[config.mk]
export PLATFORM = ihp-sg13g2
export DESIGN_NAME = video_text_render_flat
export DESIGN_NICKNAME = d
export VERILOG_FILES = /design/src/rtl/video_text_render_if.sv /design/src/rtl/video_text_render.sv /design/src/flat_wrapper.sv
export SDC_FILE = /design/constraint.sdc
export NUM_CORES = 1
export LEC_CHECK = 0
export BUFFER_PORTS_ARGS = -buffer_cell sg13g2_buf_2
export CORE_AREA = 35 35 171 147
export CTS_BUF_LIST = sg13g2_buf_2 sg13g2_buf_4 sg13g2_buf_8
export DETAILED_ROUTE_END_ITERATION = 10
export DIE_AREA = 0 0 206 182
export PLACE_DENSITY = 0.69
export SLEW_MARGIN = 25
export SYNTH_ARGS = -nofsm -noshare
export SYNTH_HDL_FRONTEND = slang
export SYNTH_SLANG_ARGS = --single-unit
[constraint.sdc]
create_clock -name clk -period 1.2 [get_ports clk]
set_input_delay 0.12 -clock clk [delete_from_list [all_inputs] [get_ports clk]]
set_output_delay 0.12 -clock clk [all_outputs]
set_load 0.05 [all_outputs]
[src/rtl/video_text_render_if.sv]
// Text-mode geometry/types (package v) and the display/font memory read bus.
package v;
    localparam int unsigned VISIBLE_WIDTH   = 640;
    localparam int unsigned VISIBLE_HEIGHT  = 480;
    localparam int unsigned FONT_HEIGHT     = 8;
    localparam int unsigned CHARS_WIDE      = 80;
    localparam logic        H_SYNC_POLARITY = 1'b0;
    localparam logic        V_SYNC_POLARITY = 1'b0;

    localparam int unsigned HRES_W     = 10;
    localparam int unsigned VRES_W     = 10;
    localparam int unsigned DISPADDR_W = 12;
    localparam int unsigned DISPDATA_W = 16;
    localparam int unsigned FONTROW_W  = $clog2(FONT_HEIGHT);
    localparam int unsigned FONTADDR_W = 8 + FONTROW_W;
    localparam int unsigned FONTDATA_W = 8;
    localparam int unsigned COLOR_W    = 3;

    typedef logic [HRES_W-1:0]     hres_t;
    typedef logic [VRES_W-1:0]     vres_t;
    typedef logic [DISPADDR_W-1:0] disp_addr_t;
    typedef logic [DISPDATA_W-1:0] disp_data_t;
    typedef logic [FONTADDR_W-1:0] font_addr_t;
    typedef logic [FONTDATA_W-1:0] font_data_t;
    typedef logic [COLOR_W-1:0]    color_t;

    // Character/attribute word as stored in display memory
    typedef struct packed {
        logic       spare;
        color_t     back;
        logic       blink;
        color_t     fore;
        logic [7:0] code;
    } disp_word_t;
endpackage

interface video_text_render_if;
    v::disp_addr_t disp_addr_o;
    v::disp_data_t disp_data_i;
    v::font_addr_t font_addr_o;
    v::font_data_t font_data_i;

    modport master (output disp_addr_o, output font_addr_o,
                    input  disp_data_i, input  font_data_i);
    modport slave  (input  disp_addr_o, input  font_addr_o,
                    output disp_data_i, output font_data_i);
endinterface

[src/rtl/video_text_render.sv]
// Text-mode tile renderer: beam position -> display word -> glyph row -> pixel colour.
// Optional feature macro: TEXT_BLINK_EN (per-cell blink driven by a frame counter).
module video_text_render
    import v::*;
(
    input  logic                        clk,
    input  logic                        reset,
    input  hres_t                       h_count_i,
    input  vres_t                       v_count_i,
    input  logic                        visible_i,
    input  logic                        hsync_i,
    input  logic                        vsync_i,
    video_text_render_if.master         mem,
    output color_t                      rgb_o,
    output logic                        hsync_o,
    output logic                        vsync_o,
    output logic                        visible_o
);
    localparam int unsigned PIPE       = 5;
    localparam int unsigned HLO_STAGES = 4;
    localparam logic [PIPE-1:0] HS_IDLE = {PIPE{~H_SYNC_POLARITY}};
    localparam logic [PIPE-1:0] VS_IDLE = {PIPE{~V_SYNC_POLARITY}};

    disp_addr_t                        line_base_q, line_base_d;
    disp_addr_t                        disp_addr_q, disp_addr_d;
    logic [1:0][FONTROW_W-1:0]         row_q, row_d;
    logic [HLO_STAGES-1:0][2:0]        hlo_q, hlo_d;
    logic [PIPE-1:0]                   vis_q, vis_d;
    logic [PIPE-1:0]                   hs_q, hs_d;
    logic [PIPE-1:0]                   vs_q, vs_d;
    font_addr_t                        font_addr_q, font_addr_d;
    color_t                            fg_q, fg_d, bg_q, bg_d;
    color_t                            fg2_q, fg2_d, bg2_q, bg2_d;
    color_t                            rgb_q, rgb_d;
    disp_word_t                        word;
    disp_addr_t                        base;
    logic                              line_clr;
    logic [2:0]                        sel;
`ifdef TEXT_BLINK_EN
    logic [5:0]                        frame_q, frame_d;
`endif

    // Next-state for line base, address/glyph pipeline, delay lines and pixel mux
    always_comb begin
        word     = disp_word_t'(mem.disp_data_i);
        line_clr = (h_count_i == '0) && (v_count_i == '0);

        line_base_d = line_base_q;
        if (line_clr) begin
            line_base_d = '0;
        end else if ((h_count_i == HRES_W'(VISIBLE_WIDTH)) &&
                     (v_count_i < VRES_W'(VISIBLE_HEIGHT)) &&
                     (&v_count_i[FONTROW_W-1:0])) begin
            line_base_d = line_base_q + DISPADDR_W'(CHARS_WIDE);
        end

        // The first cell of a frame must already see the cleared base
        base        = line_clr ? '0 : line_base_q;
        disp_addr_d = base + DISPADDR_W'(h_count_i[HRES_W-1:3]);

        row_d[0] = v_count_i[FONTROW_W-1:0];
        row_d[1] = row_q[0];
        hlo_d    = {hlo_q[HLO_STAGES-2:0], h_count_i[2:0]};
        vis_d    = {vis_q[PIPE-2:0], visible_i};
        hs_d     = {hs_q[PIPE-2:0], hsync_i};
        vs_d     = {vs_q[PIPE-2:0], vsync_i};

        font_addr_d = {word.code, row_q[1]};
        fg_d        = word.fore;
        bg_d        = word.back;
`ifdef TEXT_BLINK_EN
        if (word.blink && frame_q[5]) begin
            fg_d = word.back;
        end
        frame_d = frame_q;
        if ((h_count_i == '0) && (v_count_i == VRES_W'(VISIBLE_HEIGHT))) begin
            frame_d = frame_q + 6'd1;
        end
`endif
        fg2_d = fg_q;
        bg2_d = bg_q;

        sel   = 3'(3'd7 - hlo_q[HLO_STAGES-1]);
        rgb_d = '0;
        if (vis_q[PIPE-2]) begin
            rgb_d = mem.font_data_i[sel] ? fg2_q : bg2_q;
        end
    end

    // Pipeline registers with synchronous reset to blank/inactive values
    always_ff @(posedge clk) begin
        if (reset) begin
            line_base_q <= '0;
            disp_addr_q <= '0;
            row_q       <= '0;
            hlo_q       <= '0;
            vis_q       <= '0;
            hs_q        <= HS_IDLE;
            vs_q        <= VS_IDLE;
            font_addr_q <= '0;
            fg_q        <= '0;
            bg_q        <= '0;
            fg2_q       <= '0;
            bg2_q       <= '0;
            rgb_q       <= '0;
`ifdef TEXT_BLINK_EN
            frame_q     <= '0;
`endif
        end else begin
            line_base_q <= line_base_d;
            disp_addr_q <= disp_addr_d;
            row_q       <= row_d;
            hlo_q       <= hlo_d;
            vis_q       <= vis_d;
            hs_q        <= hs_d;
            vs_q        <= vs_d;
            font_addr_q <= font_addr_d;
            fg_q        <= fg_d;
            bg_q        <= bg_d;
            fg2_q       <= fg2_d;
            bg2_q       <= bg2_d;
            rgb_q       <= rgb_d;
`ifdef TEXT_BLINK_EN
            frame_q     <= frame_d;
`endif
        end
    end

    // Word bits that do not influence the picture
`ifdef TEXT_BLINK_EN
    logic unused_word;
    assign unused_word = word.spare;
`else
    logic unused_word;
    assign unused_word = ^{word.spare, word.blink};
`endif

    assign mem.disp_addr_o = disp_addr_q;
    assign mem.font_addr_o = font_addr_q;
    assign rgb_o           = rgb_q;
    assign visible_o       = vis_q[PIPE-1];
    assign hsync_o         = hs_q[PIPE-1];
    assign vsync_o         = vs_q[PIPE-1];

endmodule

[src/flat_wrapper.sv]
// flat-port wrapper written by rule: the top's interface ports become plain ports
module video_text_render_flat import v::*;
  (clk, reset, h_count_i, v_count_i, visible_i, hsync_i, vsync_i, rgb_o, hsync_o, vsync_o, visible_o, mem_disp_addr_o, mem_font_addr_o, mem_disp_data_i, mem_font_data_i);
  video_text_render_if mem_i ();
  input  logic clk;
  input  logic reset;
  input  hres_t h_count_i;
  input  vres_t v_count_i;
  input  logic visible_i;
  input  logic hsync_i;
  input  logic vsync_i;
  output color_t rgb_o;
  output logic hsync_o;
  output logic vsync_o;
  output logic visible_o;
  output wire logic [$bits(mem_i.disp_addr_o)-1:0] mem_disp_addr_o;
  output wire logic [$bits(mem_i.font_addr_o)-1:0] mem_font_addr_o;
  input wire logic [$bits(mem_i.disp_data_i)-1:0] mem_disp_data_i;
  input wire logic [$bits(mem_i.font_data_i)-1:0] mem_font_data_i;
  assign mem_disp_addr_o = mem_i.disp_addr_o;
  assign mem_font_addr_o = mem_i.font_addr_o;
  assign mem_i.disp_data_i = mem_disp_data_i;
  assign mem_i.font_data_i = mem_font_data_i;
  video_text_render u_core (.clk(clk), .reset(reset), .h_count_i(h_count_i), .v_count_i(v_count_i), .visible_i(visible_i), .hsync_i(hsync_i), .vsync_i(vsync_i), .mem(mem_i), .rgb_o(rgb_o), .hsync_o(hsync_o), .vsync_o(vsync_o), .visible_o(visible_o));
endmodule
==> key figures, run 1 <==
Setup path
  • Max FO, Critical Path: 8
  • R2r worst-path depth: 5
  • CP endpoint kind: register
  • Crit-path slowest cell: dlygate4sd3_1
  • Required time of the critical path: 1.40 ns
  • Critical setup path kind: in2reg
  • Worst path most repeated cell: buf_2
  • Startpoint types: primary input
  • Worst Path Arrival: 1.38 ns
  • Cell chain of the critical path: dlygate4sd3_1, buf_2, nor4_2, nand4_1, buf_4, buf_2, or3_2, a21oi_1
  • CP peak stage delay: 0.36 ns

Global route
  • Largest net degree at the start of global routing: 17
  • First-pass GRT wire length: 15.56 mm
  • Initial antenna violation count: 0
  • Vias in the first global route: 2288
  • Tot GR Track Use: 3.830%
  • Grt total ovfl: 0

Die
  • Die width: 206 um
  • I/O pin total: 78
  • Rows: 28
  • Tap cells: 0
  • Core ar.: 14380 um2
  • Die Area: 37490 um2
  • Die Y: 182 um
  • Initial core utilization: 40.08%

Final layout
  • Fillers: 783
  • Ratio of cells with drive above 1 in the final layout: 22.46%
  • Register area: 3870 um2
  • Total Nets Final: 513
  • Multi-input gate area: 1684 um2
  • Area grow syn2layout: 35.93%
  • Post-route cell area: 7833 um2
  • Fin cells: 463
  • Ant. Diodes: 0

Synth
  • Top_reg_cell synth: dfrbpq_1
  • Yosys reg bits: 79
  • Seq/Total Area, Yosys: 67.16%
  • Synth top area share: 67.16%
  • Ys Warns: 1
  • Avg Cell Area, Syn: 22.16 um2
  • Yosys cell types: 29
  • Synthesized cell area: 5763 um2
  • Post-synth top cells: dfrbpq_1 (79), nor2b_1 (52), a21oi_1 (16)
  • Dominant cell type by area after synthesis: dfrbpq_1
  • Top cells by area, synth: dfrbpq_1 (67%), nor2b_1 (8.2%), a21oi_1 (2.5%)
  • Cell count after synthesis: 260
  • Most common cell in the netlist: dfrbpq_1

STA
  • RSZ-0062 raised after global routing: false
  • Layout Skew: 0.004166 ns
  • Final setup TNS: 0 ns
  • Final hold violation count: 0
  • Period utilisation layout: 98.33%
  • Slew margin rel.: 92.42%
  • Tightest Pin Transition: 0.1899 ns
  • Tmin final: 1.180 ns
  • Max Fclk: 0.8475 GHz
  • Max-slew violation count: 0
  • Max-fanout violation count: 1
  • # setup viols final: 0

Clock network
  • Worst-Skew Late Latency: 0.33 ns
  • CTS Buf Count: 17
  • CTS tree: done
  • Max Root-Sink Buffers: 2
  • Clk sink count: 79
  • Clock Pin Slew Worst Setup and Hold Paths: 0.03 ns
  • H-tree Lvls: 4
  • Clk root buf: buf_4

Flow run
  • Max-Cap Viols: 0

Drt
  • Drt drc: 0
  • DRT Pass-1 Iters: 4
  • Routed WL per cell: 22.77 um
  • Overall routed net length: 10.54 mm
  • WL Metal2: 5.889 mm
  • Vias per cell: 4.726
  • Number of DRC markers in iteration 0: 50
  • WL Metal3: 4.545 mm
  • Final ANT Viol Nets: 0
  • Metal4 wire length: 109 um
  • Vias: 2188

Pwr
  • VDD IR max: 6155 uV
  • LEAKAGE: 455.4 nW
  • Power per cell area: 711.5 nW/um2

Placed design
  • Placer Congestion: 0.5476
  • Port Buffers: 75
  • Post-DP Area: 6980 um2
  • Placed insts: 416
  • Post-DP HPWL: 8.360 mm

Min path
  • Cells on Worst Hold Path: 3
  • Worst min-delay path class: in2reg

Run status
  • Status: finished, violations left
  • Failing checks: fanout limit
## layout by cell type, fill, tap and decap left out, types with 2 or more instances in the layout
master,n
o21ai_1,10
buf_1,15
and3_1,3
nand2_1,4
nand3_1,7
buf_8,16
mux4_1,2
or3_2,6
nor4_1,2
nor3_1,2
or3_1,3
nor2b_1,52
tiehi,79
a21oi_1,16
nor2_1,6
dfrbpq_1,79
and4_1,2
or2_1,11
nand4_1,7
a22oi_1,2
mux2_1,7
a21o_1,7
buf_2,79
inv_1,6
nand2b_1,2
buf_4,2
and2_1,7
dlygate4sd3_1,27
## critical path, delay by kind of cell
| kind | cells | cell delay [ns] |
|---|---|---|
| simple gates | 3 | 0.49 |
| compound gates | 1 | 0.08 |
| buf+inv | 4 | 0.67 |
## flip-flops by register name (all words and copies together) (netlist names), 5 cells and up
register / count
u_core.line_base_q: 8
u_core.hlo_d: 9
u_core.mem.font_addr_o: 11
u_core.vis_q: 5
u_core.hs_q: 5
u_core.vs_q: 5
u_core.mem.disp_addr_o: 12
## area by class of cell
class	instances	area share, %
Sequential cell	79	49.41
Multi-Input combinational cell	160	21.50
Timing Repair Buffer	122	16.35
Tie cell	79	7.320
Clock buffer	17	5.003
Inverter	5	0.3475
Clock inverter	1	0.06949
## power by group
| group | switching, mW | internal (mW) | total, mW |
|---|---|---|---|
| Clock | 0.632 | 1.01 | 1.64 |
| Combinational | 0.160 | 0.159 | 0.318 |
| Sequential | 0.0108 | 3.61 | 3.62 |
## final timing paths
| path | from | end | slack (ns) |
|---|---|---|---|
| setup / recovery | h_count_i[6] | u_core.line_base_q[9]$_SDFFE_PP0P_ | 0.02 |
| hold / removal | h_count_i[7] | u_core.mem.disp_addr_o[4]$_SDFF_PP0_ | 0.03 |
| setup reg to reg | u_core.line_base_q[5]$_SDFFE_PP0P_ | u_core.mem.disp_addr_o[11]$_SDFF_PP0_ | 0.15 |
| hold reg to reg | u_core.hlo_d[11]$_SDFF_PP0_ | u_core.hlo_q[11]$_SDFF_PP0_ | 0.25 |
## stage by stage
stage	utilization, %	setup slack, ns	total power [mW]	hold WS, ns
4_1_cts	54.38	0.02844	5.637	0.01479
5_1_grt	54.48	0.01047	5.751	0.01374
3_3_place_gp	48.55	0.08850	3.909	0.2482
3_5_place_dp	48.55	0.05715	3.913	0.2486
6_report	54.48	0.02002	5.573	0.03192
2_1_floorplan	-	0.2738	3.807	0.2101
## cells by family after synthesis
| family | count (synthesis) | share of synthesized area [%] |
|---|---|---|
| and+or+nand+nor | 115 | 19.43 |
| DFF | 79 | 67.16 |
| AOI/OAI and AO/OA | 35 | 6.013 |
| buffers and inverters | 20 | 3.495 |
| muxes | 9 | 3.526 |
| xor gates and xnor gates | 1 | 0.2519 |
| other | 1 | 0.1259 |
## per-layer routing
layer | part of all wire, % | vias to the layer above | GRT usage [%]
Metal5 | 0 | - | 0
Metal4 | 1.0 | 0 | 0
Metal3 | 43 | 28 | 6.144
Metal2 | 56 | 891 | 9.499
Metal1 | - | 1269 | -
## timing repair
item,CTS,global route
hold buffers,27,0
endpoints found under the setup margin,0,1
hold endpoints to repair,27,0
setup buffers,0,2
resized for setup,0,0
Note: power is estimated with default switching activity, not from simulation.
==> run 2: changes to the inputs <==
==> constraint.sdc (replaced) <==
create_clock -name clk -period 1.36 [get_ports clk]
set_input_delay 0.136 -clock clk [delete_from_list [all_inputs] [get_ports clk]]
set_output_delay 0.136 -clock clk [all_outputs]
set_load 0.05 [all_outputs]
==> run 2 against run 1 <==
- the flow still finishes with violations (fanout limit)
- global-route usage hardly changed
- largest cell class unchanged
- register-to-register slack better by 0.04 ns
- final area is 0.35% lower
- clock-buffer cell count stayed put
==> key figures, run 2 (synthesis results as in run 1) <==
Final layout
  • Post-route cell area: 7806 um2
  • Fin cells: 461
  • Multi-input gate area: 1684 um2
  • Post-Route Utilization: 54.29%
  • Total Nets Final: 511
  • Ratio of cells with drive above 1 in the final layout: 21.69%
  • Most frequent cells in the layout: dfrbpq_1 (79), tiehi (79), buf_2 (76)
  • Register area: 3870 um2
  • Ant. Diodes: 0
  • Max reg flops: 12
  • Area grow syn2layout: 35.45%
  • Fillers: 776

Drt
  • WL Metal2: 6.028 mm
  • Final ANT Viol Nets: 0
  • Vias per cell: 4.588
  • DRT Pass-1 Iters: 4
  • Overall routed net length: 10.48 mm
  • Vias: 2115
  • WL Metal3: 4.431 mm
  • Drt drc: 0
  • Number of DRC markers in iteration 0: 84
  • Metal4 wire length: 23 um
  • Routed WL per cell: 22.74 um

Clock network
  • Worst-Skew Late Latency: 0.32 ns
  • H-tree Lvls: 4
  • Clk root buf: buf_4
  • Max Root-Sink Buffers: 2
  • Clock Pin Slew Worst Setup and Hold Paths: 0.03 ns
  • CTS Buf Count: 17
  • CTS tree: done
  • Clk sink count: 79
  • Setup bufs post-CTS: 0

Global route
  • Vias in the first global route: 2301
  • Initial antenna violation count: 0
  • Grt total ovfl: 0
  • Tot GR Track Use: 3.845%
  • First-pass GRT wire length: 15.90 mm
  • Largest net degree at the start of global routing: 17

Min path
  • Worst min-delay path class: in2reg

Die
  • Die width: 206 um
  • Tap cells: 0
  • Initial core utilization: 40.08%
  • Die Y: 182 um
  • Die Area: 37490 um2
  • Core ar.: 14380 um2
  • I/O pin total: 78
  • Rows: 28

STA
  • Period utilisation layout: 93.54%
  • Setup WS post-layout: 0.08791 ns
  • Hold_ws: 0.04281 ns
  • Final hold violation count: 0
  • Final setup TNS: 0 ns
  • Slew margin rel.: 86.04%
  • # setup viols final: 0
  • Tmin final: 1.272 ns
  • Layout Skew: 0.002303 ns
  • Max Fclk: 0.7861 GHz
  • Max-fanout violation count: 1
  • Tightest Pin Transition: 0.3501 ns
  • RSZ-0062 raised after global routing: false
  • Max-slew violation count: 0

Pwr
  • Power per cell area: 630.0 nW/um2
  • LEAKAGE: 460.3 nW
  • Total power: 4.917 mW
  • VDD IR max: 3714 uV

Placed design
  • Placed insts: 416
  • Post-DP HPWL: 8.253 mm
  • Port Buffers: 75
  • Post-DP Area: 6967 um2
  • Placer Congestion: 0.5477
  • Dpl ws: 0.1564 ns

Run status
  • Failing checks: fanout limit
  • Status: finished, violations left

Setup path
  • Max FO, Critical Path: 8
  • CP endpoint kind: register
  • Critical setup path kind: in2reg
  • Worst Path Arrival: 1.47 ns
  • Startpoint types: primary input
  • Required time of the critical path: 1.56 ns

Flow run
  • Max-Cap Viols: 0
-- run 2: timing repair --
action                                 4_1_cts  5_1_grt
endpoints found under the hold margin       27        0
gates resized for setup                      0        0
hold buffers                                27        0
-- run 2: power by group --
group / switching [mW] / internal, mW / total (mW)
logic: 0.140 / 0.140 / 0.280
registers: 0.00974 / 3.18 / 3.19
clock network: 0.560 / 0.886 / 1.45
-- run 2: cell type report --
cell class / instances / share of cell area, %
Sequential cell: 79 / 49.58
Clock inverter: 1 / 0.06973
Timing Repair Buffer: 120 / 16.06
Inverter: 5 / 0.3487
Tie cell: 79 / 7.345
Clock buffer: 17 / 5.021
Multi-Input combinational cell: 160 / 21.57
-- run 2: worst paths after layout --
path	endpoint	depth (start not counted)	startpoint	slack, ns
setup reg to reg	u_core.mem.disp_addr_o[10]$_SDFF_PP0_	5	u_core.line_base_q[5]$_SDFFE_PP0P_	0.19
setup / recovery	u_core.line_base_q[8]$_SDFFE_PP0P_	7	h_count_i[2]	0.09
hold reg to reg	u_core.hlo_q[9]$_SDFF_PP0_	1	u_core.hlo_d[9]$_SDFF_PP0_	0.26
hold / removal	u_core.mem.disp_addr_o[4]$_SDFF_PP0_	3	h_count_i[7]	0.04
-- run 2: critical path: stages --
cell           delay [ns]
dlygate4sd3_1        0.38
buf_2                0.09
nor4_2               0.17
nand4_1              0.23
buf_1                0.19
or3_2                0.20
a21oi_1              0.08
-- run 2: per-layer routing --
layer / track usage (%) / share of wire (%)
Metal4: 0 / 0.22
Metal5: 0 / 0
Metal3: 6.144 / 42
Metal2: 9.568 / 58
